### src/rtl/conv2d_mac_engine.sv
// 2D convolution engine: slides a KER x KER x CH kernel over a CH x IMG x IMG
// signed image using a single time-multiplexed multiplier. Each output pixel is
// accumulated at full precision, arithmetically shifted, saturated, streamed
// out with a one-cycle valid pulse and stored in the full result map.
//
//   state   | meaning
//   --------+-----------------------------------------------------------
//   S_IDLE  | waiting for start; output row/col counters held at 0
//   S_LOAD  | clear accumulator, latch window origin, reset tap counters
//   S_MAC   | one kernel tap per cycle (kc fastest, then kr, then ch)
//   S_WRITE | shift/saturate, register pixel outputs, advance row/col
//   S_DONE  | whole map written; done pulses in the following cycle
module conv2d_mac_engine #(
    parameter int IMG       = 7,
    parameter int KER       = 3,
    parameter int CH        = 1,
    parameter int STRIDE    = 1,
    parameter int WIDTH_BIT = 8,
    parameter int SHIFT     = 0,
    localparam int OUT      = (IMG - KER) / STRIDE + 1,
    localparam int RC_W     = $clog2(OUT) + 1
) (
    input  logic                                          clock,
    input  logic                                          nreset,
    input  logic                                          start,
    input  logic [CH-1:0][IMG-1:0][IMG-1:0][WIDTH_BIT-1:0] inpMatrixI,
    input  logic [CH-1:0][KER-1:0][KER-1:0][WIDTH_BIT-1:0] kernel,
    output logic                                          busy,
    output logic                                          done,
    output logic                                          out_valid,
    output logic [RC_W-1:0]                               out_row,
    output logic [RC_W-1:0]                               out_col,
    output logic [WIDTH_BIT-1:0]                          out_data,
    output logic [OUT-1:0][OUT-1:0][WIDTH_BIT-1:0]         convOut
);

    localparam int N     = KER * KER * CH;
    localparam int ACC_W = 2 * WIDTH_BIT + $clog2(N) + 1;
    localparam int PW    = 2 * WIDTH_BIT;
    localparam int KR_W  = $clog2(KER) + 1;
    localparam int CH_W  = $clog2(CH) + 1;
    localparam int IX_W  = $clog2(IMG) + 1;
    localparam logic signed [ACC_W-1:0] SAT_MAX = ACC_W'(2 ** (WIDTH_BIT - 1) - 1);
    localparam logic signed [ACC_W-1:0] SAT_MIN = ~SAT_MAX;

    generate
        if ((IMG - KER) % STRIDE != 0) begin : g_bad_stride
            $error("conv2d_mac_engine: (IMG-KER) is not a multiple of STRIDE");
        end
    endgenerate

    typedef enum logic [2:0] {S_IDLE, S_LOAD, S_MAC, S_WRITE, S_DONE} state_t;

    state_t                                  r_state;
    state_t                                  w_next;
    logic [RC_W-1:0]                         r_row;
    logic [RC_W-1:0]                         r_col;
    logic [IX_W-1:0]                         r_org_r;
    logic [IX_W-1:0]                         r_org_c;
    logic [KR_W-1:0]                         r_kr;
    logic [KR_W-1:0]                         r_kc;
    logic [CH_W-1:0]                         r_ch;
    logic signed [ACC_W-1:0]                 r_acc;
    logic                                    r_valid;
    logic                                    r_done;
    logic [RC_W-1:0]                         r_out_row;
    logic [RC_W-1:0]                         r_out_col;
    logic [WIDTH_BIT-1:0]                    r_data;
    logic [OUT-1:0][OUT-1:0][WIDTH_BIT-1:0]  r_conv;

    logic                    w_last_tap;
    logic                    w_last_col;
    logic                    w_last_pix;
    logic [IX_W-1:0]         w_img_r;
    logic [IX_W-1:0]         w_img_c;
    logic signed [WIDTH_BIT-1:0] w_pix;
    logic signed [WIDTH_BIT-1:0] w_wt;
    logic signed [PW-1:0]    w_prod;
    logic signed [ACC_W-1:0] w_prod_ext;
    logic signed [ACC_W-1:0] w_shift;
    logic [WIDTH_BIT-1:0]    w_sat;

    assign w_last_tap = (r_kc == KR_W'(KER - 1)) && (r_kr == KR_W'(KER - 1)) &&
                        (r_ch == CH_W'(CH - 1));
    assign w_last_col = (r_col == RC_W'(OUT - 1));
    assign w_last_pix = w_last_col && (r_row == RC_W'(OUT - 1));

    assign w_img_r    = r_org_r + IX_W'(r_kr);
    assign w_img_c    = r_org_c + IX_W'(r_kc);
    assign w_pix      = $signed(inpMatrixI[r_ch][w_img_r][w_img_c]);
    assign w_wt       = $signed(kernel[r_ch][r_kr][r_kc]);
    assign w_prod     = PW'(w_pix) * PW'(w_wt);
    assign w_prod_ext = ACC_W'(w_prod);
    assign w_shift    = r_acc >>> SHIFT;

    // Clamp the shifted accumulator into the signed output range.
    always_comb begin
        w_sat = w_shift[WIDTH_BIT-1:0];
        if (w_shift > SAT_MAX) begin
            w_sat = SAT_MAX[WIDTH_BIT-1:0];
        end else if (w_shift < SAT_MIN) begin
            w_sat = SAT_MIN[WIDTH_BIT-1:0];
        end
    end

    // State register.
    always_ff @(posedge clock or negedge nreset) begin
        if (!nreset) begin
            r_state <= S_IDLE;
        end else begin
            r_state <= w_next;
        end
    end

    // Next-state logic; a start arriving while done is still high is dropped.
    always_comb begin
        w_next = r_state;
        case (r_state)
            S_IDLE:  if (start && !r_done) w_next = S_LOAD;
            S_LOAD:  w_next = S_MAC;
            S_MAC:   if (w_last_tap) w_next = S_WRITE;
            S_WRITE: w_next = w_last_pix ? S_DONE : S_LOAD;
            S_DONE:  w_next = S_IDLE;
            default: w_next = S_IDLE;
        endcase
    end

    // Datapath: window counters, accumulator and registered pixel outputs.
    always_ff @(posedge clock or negedge nreset) begin
        if (!nreset) begin
            r_row     <= '0;
            r_col     <= '0;
            r_org_r   <= '0;
            r_org_c   <= '0;
            r_kr      <= '0;
            r_kc      <= '0;
            r_ch      <= '0;
            r_acc     <= '0;
            r_valid   <= 1'b0;
            r_done    <= 1'b0;
            r_out_row <= '0;
            r_out_col <= '0;
            r_data    <= '0;
            r_conv    <= '0;
        end else begin
            r_valid <= (r_state == S_WRITE);
            r_done  <= (r_state == S_DONE);
            case (r_state)
                S_IDLE: begin
                    r_row <= '0;
                    r_col <= '0;
                end
                S_LOAD: begin
                    r_acc   <= '0;
                    r_org_r <= IX_W'(r_row * STRIDE);
                    r_org_c <= IX_W'(r_col * STRIDE);
                    r_kr    <= '0;
                    r_kc    <= '0;
                    r_ch    <= '0;
                end
                S_MAC: begin
                    r_acc <= r_acc + w_prod_ext;
                    if (r_kc == KR_W'(KER - 1)) begin
                        r_kc <= '0;
                        if (r_kr == KR_W'(KER - 1)) begin
                            r_kr <= '0;
                            r_ch <= r_ch + 1'b1;
                        end else begin
                            r_kr <= r_kr + 1'b1;
                        end
                    end else begin
                        r_kc <= r_kc + 1'b1;
                    end
                end
                S_WRITE: begin
                    r_data              <= w_sat;
                    r_out_row           <= r_row;
                    r_out_col           <= r_col;
                    r_conv[r_row][r_col] <= w_sat;
                    if (w_last_pix) begin
                        r_row <= '0;
                        r_col <= '0;
                    end else if (w_last_col) begin
                        r_col <= '0;
                        r_row <= r_row + 1'b1;
                    end else begin
                        r_col <= r_col + 1'b1;
                    end
                end
                default: ;
            endcase
        end
    end

    assign busy      = (r_state == S_LOAD) || (r_state == S_MAC) || (r_state == S_WRITE);
    assign done      = r_done;
    assign out_valid = r_valid;
    assign out_row   = r_out_row;
    assign out_col   = r_out_col;
    assign out_data  = r_data;
    assign convOut   = r_conv;

endmodule
### config.mk
export PLATFORM = ihp-sg13g2
export DESIGN_NAME = conv2d_mac_engine
export DESIGN_NICKNAME = d
export VERILOG_FILES = /design/src/rtl/conv2d_mac_engine.sv
export SDC_FILE = /design/constraint.sdc
export NUM_CORES = 1
export LEC_CHECK = 0
export BUFFER_PORTS_ARGS = -buffer_cell sg13g2_buf_4
export CORE_MARGIN = 24
export CORE_UTILIZATION = 32
export DETAILED_ROUTE_END_ITERATION = 8
export GPL_ROUTABILITY_DRIVEN = 0
export GPL_TIMING_DRIVEN = 0
export SYNTH_ARGS = -nofsm -noshare
export SYNTH_HDL_FRONTEND = slang
export SYNTH_SLANG_ARGS = --single-unit
### constraint.sdc
create_clock -name clock -period 6.7 [get_ports clock]
set_clock_uncertainty 0.2 [all_clocks]
set_input_delay 0.67 -clock clock [delete_from_list [all_inputs] [get_ports clock]]
set_output_delay 0.67 -clock clock [all_outputs]
set_load 0.02 [all_outputs]
== Yosys cells after proc, flatten, opt, wreduce, memory -nomap -nowiden ==
Cells that the tools add are included.
Word-level totals
  bits in registers: 265
  bits of input ports: 467
  output and inout bits: 219
  word-level logic and storage cells: 125
Operators by class
  add/subtract/negate cells: 8
  $mul: 1
  magnitude comparators: 11
  equal/unequal tests: 13
  muxes and demuxes: 36
  bitwise gates (word level): 1
  reductions and logical operators: 16
Operators with widths (number)
  392-bit 2-to-1 mux: 1
  200-bit bitwise mux: 1
  56-bit binary-select mux with 3-bit select: 1
  40-bit demux with 3-bit select: 1
  72-bit 2-to-1 mux: 1
  56-bit 2-to-1 mux: 1
  24-bit binary-select mux with 2-bit select: 1
  21-bit case mux with 2 select lines: 1
  40-bit 2-to-1 mux: 1
  8-bit 2-to-1 mux: 5
  8-bit binary-select mux with 3-bit select: 1
  8-bit demux with 3-bit select: 1
  24-bit 2-to-1 mux: 1
  21-bit by 16-bit adder with 21-bit output: 1
  21-bit by 8-bit > comparator with 1-bit output, second input constant: 1
  21-bit by 8-bit < comparator with 1-bit output, second input constant: 1
  3-bit 2-to-1 mux: 6
  8-bit binary-select mux with 2-bit select: 1
  4-bit < comparator, second input constant: 4
  8-bit by 8-bit multiplier with 16-bit output: 1
  4-bit 2-to-1 mux: 4
  4-bit case mux with 2 select lines: 2
  3-bit by 2-bit == test with 1-bit output, second input constant: 4
  3-bit case mux with 2 select lines: 2
  other kinds (23): 42

== Longest topological paths before layout ==
Gate-level depths: netlist of run 1.
  depth after elaboration: 9
  gate-level depth with buffers: 41

== Worst setup path before layout of run 1 ==
No wires, ideal clock.
  path kind: register to register
  from: reg r_kr[2]
  to: reg r_acc[20]
  library setup time: 0.119 ns
  arrival time: 4.608 ns
  required time: 6.381 ns
  path slack: 1.773 ns
  cell stages (with the launch flop): 39
  path buffers: 9
  clock period less this slack: 4.927 ns
  cells stage by stage: dfrbpq_1 > buf_4 > xnor2_1 > buf_2 > and4_1 > buf_8 > or2_1 > buf_2 > buf_8 > buf_8 > mux2_1 > a221oi_1 > o21ai_1 > o21ai_1 > buf_2 > a21o_1 > xnor2_1 > xnor2_1 > [3 not listed] > a221oi_1 > nand4_1 > xor2_1 > nand3_1 > xor2_1 > a221oi_1 > or3_1 > buf_2 > nand2_2 > a221oi_1 > o21ai_1 > a221oi_1 > o21ai_1 > a21oi_1 > o21ai_1 > xnor2_1 > a21o_1 > a21o_1
On the way
  cells in the longest elaborated chain, start to end: 8
RTL lines
  start: declaration: RTL line 60  | logic [KR_W-1:0] r_kr;
  start signal: assignment: RTL line 169  | r_kr <= r_kr + 1'b1;
  4-bit by 3-bit adder with 4-bit output: RTL line 88  | assign w_img_r = r_org_r + IX_W'(r_kr);
  56-bit binary-select mux with 3-bit select: RTL line 90  | assign w_pix = $signed(inpMatrixI[r_ch][w_img_r][w_img_c]);
  56-bit 2-to-1 mux (not written as such): RTL line 90
  8-bit binary-select mux with 3-bit select: RTL line 90
  8-bit 2-to-1 mux (not written as such): RTL line 90
  8-bit by 8-bit multiplier with 16-bit output: RTL line 92  | assign w_prod = PW'(w_pix) * PW'(w_wt);
  21-bit by 16-bit adder with 21-bit output: RTL line 162  | r_acc <= r_acc + w_prod_ext;
  21-bit case mux with 2 select lines: RTL line 148  | case (r_state)
  end signal: assignment: RTL line 162
  end: declaration: RTL line 63  | logic signed [ACC_W-1:0] r_acc;
No other way between the ends. The select of a mux whose other input is x is not followed.
A chain may end at the register's enable or synchronous reset.

== Final worst setup path of run 1 ==
  from: reg r_org_r[1]
  to: reg r_acc[20]
On the way
  cells in the longest elaborated chain, start to end: 8
RTL lines
  start: declaration: RTL line 58  | logic [IX_W-1:0] r_org_r;
  start signal: assignment: RTL line 155  | r_org_r <= IX_W'(r_row * STRIDE);
  4-bit by 3-bit adder with 4-bit output: RTL line 88
  56-bit binary-select mux with 3-bit select: RTL line 90
  56-bit 2-to-1 mux (not written as such): RTL line 90
  8-bit binary-select mux with 3-bit select: RTL line 90
  8-bit 2-to-1 mux (not written as such): RTL line 90
  8-bit by 8-bit multiplier with 16-bit output: RTL line 92
  21-bit by 16-bit adder with 21-bit output: RTL line 162
  21-bit case mux with 2 select lines: RTL line 148
No other way between the ends. The select of a mux whose other input is x is not followed.

==> results by group, run 1 <==
Critical path
  – Crit path launch type: flop
  – Most repeated library cell on the critical path: buf_2
  – CP Class: flop to flop
  – Data arrival, critical path: 6.24 ns
  – Setup crit end kind: flop
  – Slowest-stage cell, CP: a221oi_1
  – Worst Path Required: between 6 and 7 ns
  – Crit-path max FO: 8
  – Max stage delay on crit path: 0.22 ns

Yosys
  – Synth Flop Type: dfrbpq_1
  – Ys Warns: 1
  – Cell Area, Synth: about 0.038 mm2
  – Post-synthesis simple-gate area fraction: 16.5%
  – Post-synth top area share: 34.2%
  – Post-synthesis sequential area ratio: between 30 and 40%
  – Seq cells post-synth: 263
  – Dominant cell type by area after synthesis: dfrbpq_1
  – Mux share of post-synthesis cell area: 18.9%
  – Post-synth top cells: mux2_1, dfrbpq_1, o21ai_1
  – Syn Area/Cell: 15.5 um2
  – Post-synthesis compound-gate area fraction: between 10 and 15%
  – Main combinational cell family by area after synthesis: multiplexers
  – Most common cell in the synthesized netlist: mux2_1
  – Xor/xnor cell area share of the yosys netlist: under 10%
  – Area contributors post-synth: dfrbpq_1, mux2_1, xnor2_1, o21ai_1, nand2_1
  – Netlist cell types: 37
  – Syn Nets: 2894
  – Gate Count Post-Synth: 2427

Power
  – Sw Share: a little under a third
  – Pleak: 4470 nW
  – Clk pwr share: roughly 23%
  – Worst vdd ir: 5280 uV
  – Power per Cell Area: 137 mW/mm2
  – Share of power burned in registers: a little over a third
  – NetSw: approximately 0.0022 W
  – Comb pwr share: 41.9%
  – Internal: ~0.0048 W

Timing
  – TNS Setup: 0 ns
  – Fmax: between 0.15 and 0.2 GHz
  – Min Tclk post-route: 6.29 ns
  – Slew HR: 76.6%
  – Hold slack: between 0.08 and 0.09 ns
  – Tcrit/Tclk final: 93.9%
  – Final Hold Viols: 0
  – Max-slew violation count: 0
  – Setup violators final: 0
  – Max-fanout violation count: 0
  – Worst-Margin Slew: ~0.59 ns

Finish
  – Post-route cell area: 0.0515 mm2
  – Layout area overhead: 36.9%
  – Net count, final: 3830
  – Share of layout cells above drive strength 1: 26.4%
  – N_diodes: 0

Global routing
  – Largest net degree at the start of global routing: 9
  – First-pass GRT wire length: 196000 um
  – GRT overflow: 0
  – Number of global-route vias before repair: 22200
  – GRT Overall Usage: a little under an eighth
  – Initial antenna violation count: 0

Clocking
  – Clock sinks: 263
  – Clock Latency Late Sink: 0.28 ns
  – # hold bufs at CTS: 0
  – Clock slew at reported path FFs: 0.03 ns
  – CTS root buffer: buf_16
  – Clock buffer depth: 3
  – CTS Buf Count: 42
  – H-Tree Depth: 3
  – CTS tree: done

Floorplanning
  – Die area: roughly 0.15 mm2
  – # Taps: 0
  – Area of the core: 0.117 mm2
  – Io pins: 686
  – Initial cell density of the core: 32.3%
  – Die X: 391 um
  – Die height: about 390 um
  – Row Count: 90

Drt
  – Vias: 22000
  – ANT nets after route: 0
  – Via-to-Cell Ratio: approximately 6.5
  – Routed WL: ~140000 um
  – DRT iter0 DRCs: 1996
  – Residual DRC: 0
  – Pre-Repair DR Iteration Count: 5
  – DR WL/cell: 42.4 um

Place
  – DP Area: 0.0489 mm2
  – Number of I/O port buffers: between 600 and 700
  – DP HPWL: around 120000 um

Worst hold path
  – HP Class: flop to flop

Flow run
  – Max-capacitance violation count: 0

Run status
  – Status: finished, final reports clean
cell type report:
| cell class | instances | area [um2] |
|---|---|---|
| Multi-Input combinational cell | 1781 | 21700 |
| Clock inverter | 1 | 5.44 |
| Clock buffer | 49 | 2220 |
| Sequential cell | 263 | 12900 |
| Buffer | 293 | 2650 |
| Fill cell | 7051 | 65100 |
| Timing Repair Buffer | 892 | 11600 |
| Inverter | 90 | 492 |
through the flow:
step	total power [W]	utilization, %	instances	worst slack [ns]
after CTS	0.00698	44.0	3356	0.0180
after detailed placement	0.00537	41.9	3296	-0.984
after global routing	0.00739	44.2	3369	-0.0339
final	0.00703	44.2	3369	0.406
after floorplan	0.00444	-	2427	1.77
after global placement	0.00526	40.8	3112	0.394
sequential cells by signal, indices dropped and copies added, names as in the netlist:
register and flops:
r_kr 3, out_data 8, r_state 3, r_org_c 3
r_row 4, done 1, out_valid 1, r_acc 21
out_col 4, r_kc 3, convOut 200, out_row 4
r_org_r 3, r_col 4, r_ch 1
critical path: cells and delay by family (launching register included):
kind	cells	cell delay, ns
buffers and inverters	20	2.31
xor gates and xnor gates	3	0.45
AOI/OAI and AO/OA	15	1.83
DFF	1	0.19
muxes	1	0.20
and+or+nand+nor	9	0.99
per-layer routing:
metal   up-vias  wire length [um]  global-route usage [%]  part of all wire (%)
Metal1    10600                 -                       -                     -
Metal2    10600             73200                    29.1                    51
Metal3      830             60300                    17.8                    42
Metal4       21              9030                    1.19                   6.3
Metal5        -               392                  0.0686                  0.27
cells by family after synthesis:
logic type,after synthesis
AO/OA/AOI/OAI,515
XOR/XNOR,199
buffers and inverters,383
flip-flops,263
multiplexers,356
AND/OR/NAND/NOR,711
cell usage in the layout, fill, tap and decap left out, drive strengths merged, types with 30 or more instances in the layout:
cell type  count
xnor2        155
mux2         323
inv           91
a221oi        86
nand2b        41
dfrbpq       263
xor2          44
buf         1234
and2          45
nand2        198
nand3         58
a21oi        123
nor3          48
nor2         156
a22oi         64
o21ai        205
or3           30
nor2b         31
a21o          37
mux4          33
repair_timing:
item | CTS | global route
pin swaps | 7 | 27
endpoints found under the setup margin | 7 | 3
gates resized for setup | 16 | 42
setup buffers | 10 | 13
worst paths after layout:
kind                            start     endpoint  slack (ns)  cells after the start
min                        out_col[2]   out_col[2]        0.09                      2
min reg2reg                out_col[2]   out_col[2]        0.09                      2
min in group asynchronous      nreset  convOut[76]        0.84                      3
max                        r_org_r[1]    r_acc[20]        0.41                     48
max in group asynchronous      nreset  convOut[60]        4.65                      6
max reg2reg                r_org_r[1]    r_acc[20]        0.41                     48
power groups by stage:
| stage | sequential (W) | clock (W) | combinational [W] |
|---|---|---|---|
| after detailed placement | 0.00252 | 0 | 0.00285 |
| after CTS | 0.00250 | 0.00158 | 0.00289 |
| after global placement | 0.00252 | 0 | 0.00274 |
| after global routing | 0.00251 | 0.00163 | 0.00324 |
| after floorplan | 0.00257 | 0 | 0.00187 |
| final | 0.00250 | 0.00158 | 0.00295 |
Note: power is estimated with default switching activity, not from simulation.
==> run 2, diff against run 1 <==
--- a/config.mk
+++ b/config.mk
@@ -8,9 +8,11 @@
 export BUFFER_PORTS_ARGS = -buffer_cell sg13g2_buf_4
 export CORE_MARGIN = 24
 export CORE_UTILIZATION = 32
+export CTS_CLUSTER_DIAMETER = 120
 export DETAILED_ROUTE_END_ITERATION = 8
 export GPL_ROUTABILITY_DRIVEN = 0
 export GPL_TIMING_DRIVEN = 0
+export PLACE_DENSITY = 0.63
 export SYNTH_ARGS = -nofsm -noshare
 export SYNTH_HDL_FRONTEND = slang
 export SYNTH_SLANG_ARGS = --single-unit
==> results by group, run 2 (synthesized netlist as in run 1, its figures left out) <==
Run status
  – Status: finished, final reports clean

Power
  – Clk pwr share: 22.2% (-0.3 points)
  – Worst vdd ir: 5470 uV (+3.7%)
  – Pleak: 4460 nW (-0.24%)
  – Internal: 0.00485 W (+0.33%)
  – Sw Share: 31.5% (+0.29 points)
  – Share of power burned in registers: 35.3% (-0.3 points)
  – Power per Cell Area: 137 mW/mm2 (+0.29%)
  – Comb pwr share: 42.5% (+0.6 points)
  – NetSw: 0.00223 W (+1.7%)

Critical path
  – Bufs and invs on worst path: 19 (-5.0%)
  – Most repeated library cell on the critical path: buf_2
  – Crit-path max FO: 8 (unchanged)
  – Max stage delay on crit path: 0.25 ns (+0.03 ns)
  – Setup crit end kind: flop
  – CP top delay family: buffers and inverters
  – Slowest-stage cell, CP: a221oi_1
  – CP Class: flop to flop
  – Worst Path Required: 6.65 ns (about the same)
  – Data arrival, critical path: 6.22 ns (-0.02 ns)
  – Crit path launch type: flop

Drt
  – DRT iter0 DRCs: 1574 (-21%)
  – Vias: 22200 (+0.71%)
  – Via-to-Cell Ratio: 6.54 (+0.14%)
  – Metal4 wire length: 6960 um (-23%)
  – Residual DRC: 0 (unchanged)
  – Routed wl Metal3: 62100 um (+3.0%)
  – DR WL/cell: 42.4 um (-0.12%)
  – ANT nets after route: 0 (unchanged)
  – Max layer used: Metal5
  – Metal2 WL: 74000 um (+1.1%)
  – Pre-Repair DR Iteration Count: 5 (unchanged)
  – Routed WL: 144000 um (+0.44%)

Global routing
  – Largest net degree at the start of global routing: 9 (unchanged)
  – First-pass GRT wire length: 196000 um (+0.10%)
  – GRT Overall Usage: 11.7% (about the same)
  – GRT overflow: 0 (unchanged)
  – Number of global-route vias before repair: 22200 (+0.0090%)
  – Initial antenna violation count: 0 (unchanged)

Timing
  – Fmax: 0.160 GHz (+0.49%)
  – Max-slew violation count: 0 (unchanged)
  – Max-fanout violation count: 0 (unchanged)
  – Setup ws final: 0.436 ns (+0.0304 ns)
  – Min Tclk post-route: 6.26 ns (-0.0304 ns)
  – Final Hold Viols: 0 (unchanged)
  – Tcrit/Tclk final: 93.5% (-0.45 points)
  – Worst-Margin Slew: 0.632 ns (+0.0449 ns)
  – Slew HR: 74.8% (-1.8 points)
  – Setup violators final: 0 (unchanged)

Finish
  – N_diodes: 0 (unchanged)
  – Number of flip-flops under the largest register name: 200 (unchanged)
  – Share of layout cells above drive strength 1: 26.8% (+0.41 points)
  – Layout area overhead: 37.5%
  – Most frequent cells in the layout: buf_4, buf_1, mux2_1
  – Most common cell after layout, fill and taps aside: buf_4
  – Net count, final: 3849 (+0.50%)
  – Final Core Density: 44.4% (+0.20 points)

Clocking
  – CTS Buf Count: 42 (unchanged)
  – CTS root buffer: buf_16
  – Clock sinks: 263 (unchanged)
  – H-Tree Depth: 3 (unchanged)
  – Clock Latency Late Sink: 0.27 ns (about the same)
  – Clock slew at reported path FFs: 0.03 ns (about the same)
  – Clock buffer depth: 3 (unchanged)
  – CTS tree: done

Place
  – Place WS: -0.770 ns (+0.214 ns)
  – DP HPWL: 122000 um (+0.17%)
  – Number of I/O port buffers: 685 (unchanged)

Floorplanning
  – # Taps: 0 (unchanged)
  – Initial cell density of the core: 32.3% (unchanged)
  – Area of the core: 0.117 mm2 (unchanged)
  – Die area: 0.153 mm2 (unchanged)
  – Io pins: 686 (unchanged)
  – Row Count: 90 (unchanged)
  – Die X: 391 um (unchanged)
  – Die height: 391 um (unchanged)

Flow run
  – Max-capacitance violation count: 0 (unchanged)

Worst hold path
  – HP Class: flop to flop
## run 2: cell count changes in the layout (fill, tap and decap cells not counted), sizes merged
cell / delta
buf: +19
## run 2: worst min-delay path: stages, from the launching register on
cell      delay, ns
dfrbpq_1       0.18
nand2_1        0.04
o21ai_1        0.04
## run 2: power groups by stage
stage	Combinational [W]	Sequential [W]	Clock, W
5_1_grt	0.00331	0.00251	0.00163
4_1_cts	0.00293	0.00250	0.00158
3_3_place_gp	0.00278	0.00252	0
3_5_place_dp	0.00288	0.00252	0
6_report	0.00301	0.00250	0.00157
2_1_floorplan	0.00187	0.00257	0
## run 2: worst paths after layout
check                      startpoint          end  slack, ns  cells past startpoint
min reg2reg                out_col[1]   out_col[1]       0.09                      2
max                           r_kc[0]    r_acc[20]       0.44                     44
max in group asynchronous      nreset  convOut[88]       4.77                      6
min                        out_col[1]   out_col[1]       0.09                      2
min in group asynchronous      nreset  convOut[95]       0.83                      3
max reg2reg                   r_kc[0]    r_acc[20]       0.44                     44
## run 2: routing by layer
layer,up-vias,GRT usage [%]
Metal4,30,0.467
Metal5,-,0.0553
Metal3,791,18.5
Metal1,10600,-
Metal2,10700,29.0
## run 2: cell type report
| class | instances | area [um2] |
|---|---|---|
| Clock buffer | 49 | 2220 |
| Clock inverter | 1 | 5.44 |
| Inverter | 90 | 492 |
| Buffer | 293 | 2650 |
| Fill cell | 7017 | 64800 |
| Multi-Input combinational cell | 1781 | 21700 |
| Timing Repair Buffer | 911 | 11800 |
| Sequential cell | 263 | 12900 |
## run 2: timing repair
item / CTS / global route
endpoints found under the setup margin: 3 / 4
hold buffers: 0 / 0
pin swaps: 9 / 34
setup buffers: 13 / 30
resized for setup: 15 / 63
## run 2: metrics by stage
| stage | TNS, ns | area [um2] | std cells | total power (W) | hold slack, ns |
|---|---|---|---|---|---|
| finish | 0 | 51700 | 3388 | 0.00709 | 0.0909 |
| floorplan | 0 | 37600 | 2427 | 0.00444 | 0.0732 |
| global route | -0.00497 | 51700 | 3388 | 0.00745 | 0.104 |
| detailed placement | -1.32 | 48900 | 3295 | 0.00540 | 0.0822 |
| global placement | 0 | 47600 | 3112 | 0.00530 | 0.0776 |
| CTS | 0 | 51300 | 3358 | 0.00701 | 0.0886 |
==> run 3, diff against run 2 <==
--- a/config.mk
+++ b/config.mk
@@ -13,6 +13,7 @@
 export GPL_ROUTABILITY_DRIVEN = 0
 export GPL_TIMING_DRIVEN = 0
 export PLACE_DENSITY = 0.63
+export RECOVER_POWER = 50
 export SYNTH_ARGS = -nofsm -noshare
 export SYNTH_HDL_FRONTEND = slang
 export SYNTH_SLANG_ARGS = --single-unit
==> results by group, run 3 (synthesized netlist as in run 1, its figures left out) <==
Clocking
  – Clock buffer depth: 3 (unchanged)
  – CTS tree: done
  – # hold bufs at CTS: 0 (unchanged)
  – CTS root buffer: buf_16
  – CTS Buf Count: 42 (unchanged)
  – Clock slew at reported path FFs: 0.03 ns (about the same)
  – Clock Latency Late Sink: 0.27 ns (about the same)
  – Clock sinks: 263 (unchanged)
  – H-Tree Depth: 3 (unchanged)

Finish
  – Post-route cell area: 0.0502 mm2 (-3.1%)
  – Number of flip-flops under the largest register name: 200 (unchanged)
  – Layout area overhead: 33.3%
  – Net count, final: 3849 (unchanged)
  – Storage element area: 0.0129 mm2 (unchanged)
  – Multi-input logic area: 0.0217 mm2 (unchanged)
  – Finished Layout Cells: 3388 (unchanged)
  – Share of layout cells above drive strength 1: 20.3% (-6.5 points)
  – Most common cell after layout, fill and taps aside: buf_1
  – Fillers: 7165 (+2.1%)
  – Most frequent cells in the layout: buf_1, buf_4, mux2_1
  – N_diodes: 0 (unchanged)

Critical path
  – Crit path launch type: flop
  – CP top delay family: buffers and inverters
  – Worst reg2reg path startpoint: r_kc[0]
  – Setup crit end kind: flop
  – Slowest-stage cell, CP: a221oi_1
  – Critical Path Start: r_kc[0]
  – CP Class: flop to flop
  – Crit-path max FO: 8 (unchanged)
  – Reg2reg end: r_acc[20]
  – Max stage delay on crit path: 0.25 ns (about the same)
  – Data arrival, critical path: 6.24 ns (+0.02 ns)
  – Bufs and invs on worst path: 19 (unchanged)
  – R2R cell count: 44 (unchanged)
  – Most repeated library cell on the critical path: buf_2
  – Reg2Reg Setup Slack: 0.42 ns (-0.02 ns)
  – Worst Path Required: 6.65 ns (about the same)

Place
  – Number of I/O port buffers: 685 (unchanged)
  – DP Cell Count: 3295 (unchanged)
  – DP HPWL: 122000 um (unchanged)
  – DP Area: 0.0489 mm2 (unchanged)

Power
  – Power per Cell Area: 140 mW/mm2 (+2.0%)
  – Pleak: 4500 nW (+0.89%)
  – Worst vdd ir: 5350 uV (-2.3%)

Drt
  – Routed WL: 144000 um (unchanged)
  – Via-to-Cell Ratio: 6.55 (about the same)
  – Vias: 22200 (+0.059%)
  – Pre-Repair DR Iteration Count: 5 (unchanged)
  – DRT iter0 DRCs: 1481 (-5.9%)
  – Residual DRC: 0 (unchanged)
  – ANT nets after route: 0 (unchanged)
  – DR WL/cell: 42.4 um (unchanged)

Floorplanning
  – Initial cell density of the core: 32.3% (unchanged)
  – Row Count: 90 (unchanged)
  – Area of the core: 0.117 mm2 (unchanged)
  – Die area: 0.153 mm2 (unchanged)
  – Die height: 391 um (unchanged)
  – # Taps: 0 (unchanged)
  – Die X: 391 um (unchanged)
  – Io pins: 686 (unchanged)

Global routing
  – Number of global-route vias before repair: 22200 (unchanged)
  – Largest net degree at the start of global routing: 9 (unchanged)
  – GRT Overall Usage: 11.7% (unchanged)
  – GRT overflow: 0 (unchanged)
  – Initial antenna violation count: 0 (unchanged)
  – First-pass GRT wire length: 196000 um (unchanged)

Worst hold path
  – Hold Path End: out_col[1]
  – WHS Path Cells: 2 (unchanged)
  – HP Class: flop to flop
  – Hold_sp: out_col[1]

Timing
  – Hold slack: 0.0882 ns (-0.00278 ns)
  – Max-slew violation count: 0 (unchanged)
  – Max-fanout violation count: 0 (unchanged)
  – Worst-Margin Slew: 0.644 ns (+0.0127 ns)
  – Slew HR: 74.3% (-0.51 points)
  – Fmax: 0.159 GHz (-0.32%)
  – Setup violators final: 0 (unchanged)
  – Min Tclk post-route: 6.28 ns (+0.0200 ns)
  – Final Hold Viols: 0 (unchanged)
  – Tcrit/Tclk final: 93.8% (+0.30 points)

Run status
  – Status: finished, final reports clean

Flow run
  – Max-capacitance violation count: 0 (unchanged)
## run 3: where the power goes
group / internal (W) / total, W / switching (W)
sequential: 0.00244 / 0.00249 / 0.0000509
combinational: 0.00127 / 0.00293 / 0.00166
clock: 0.00106 / 0.00158 / 0.000512
total: 0.00477 / 0.00701 / 0.00223
## run 3: cell type report
class                           instances  area share [%]
Timing Repair Buffer                  911            20.3
Clock inverter                          1          0.0109
Sequential cell                       263            25.7
Clock buffer                           49            4.43
Buffer                                293            5.29
Multi-Input combinational cell       1781            43.3
Inverter                               90           0.980
## run 3: worst max path at each step
| stage | end | slack [ns] | cells after the start |
|---|---|---|---|
| 6_report | r_acc[20] | 0.42 | 44 |
| 5_1_grt | r_acc[20] | -0.005 | 46 |
| 4_1_cts | r_acc[20] | 0.03 | 46 |
| 3_5_place_dp | r_acc[20] | -0.77 | 41 |
| 3_3_place_gp | r_acc[20] | 0.33 | 39 |
| 2_1_floorplan | r_acc[20] | 1.77 | 38 |
## run 3: worst reg2reg max path, delay by kind of cell (launching register included)
kind	cells	stage delay, ns
xor gates and xnor gates	4	0.56
AOI/OAI and AO/OA	16	2.11
muxes	1	0.22
buffers and inverters	19	2.57
and+or+nand+nor	4	0.38
DFF	1	0.17
## run 3: what timing repair did
action / in CTS / in global routing
resized for setup: 15 / 63
setup endpoints to repair: 3 / 4
setup buffers: 13 / 30
pin swaps: 9 / 34
gates cloned: 0 / 0
## run 3: metal layers
layer   vias up  GRT usage [%]  wire [um]
Metal5        -         0.0553        289
Metal4       16          0.467       7210
Metal3      770           18.5      62300
Metal2    10800           29.0      73800
Metal1    10600              -          -
## run 3: through the flow
| step | setup TNS [ns] | setup WS, ns | util (%) | total power (W) |
|---|---|---|---|---|
| floorplan | 0 | 1.77 | - | 0.00444 |
| global placement | 0 | 0.329 | 40.8 | 0.00530 |
| detailed placement | -1.32 | -0.770 | 41.9 | 0.00540 |
| CTS | 0 | 0.0254 | 44.0 | 0.00701 |
| global route | -0.00497 | -0.00497 | 43.0 | 0.00738 |
| finish | 0 | 0.416 | 43.0 | 0.00701 |
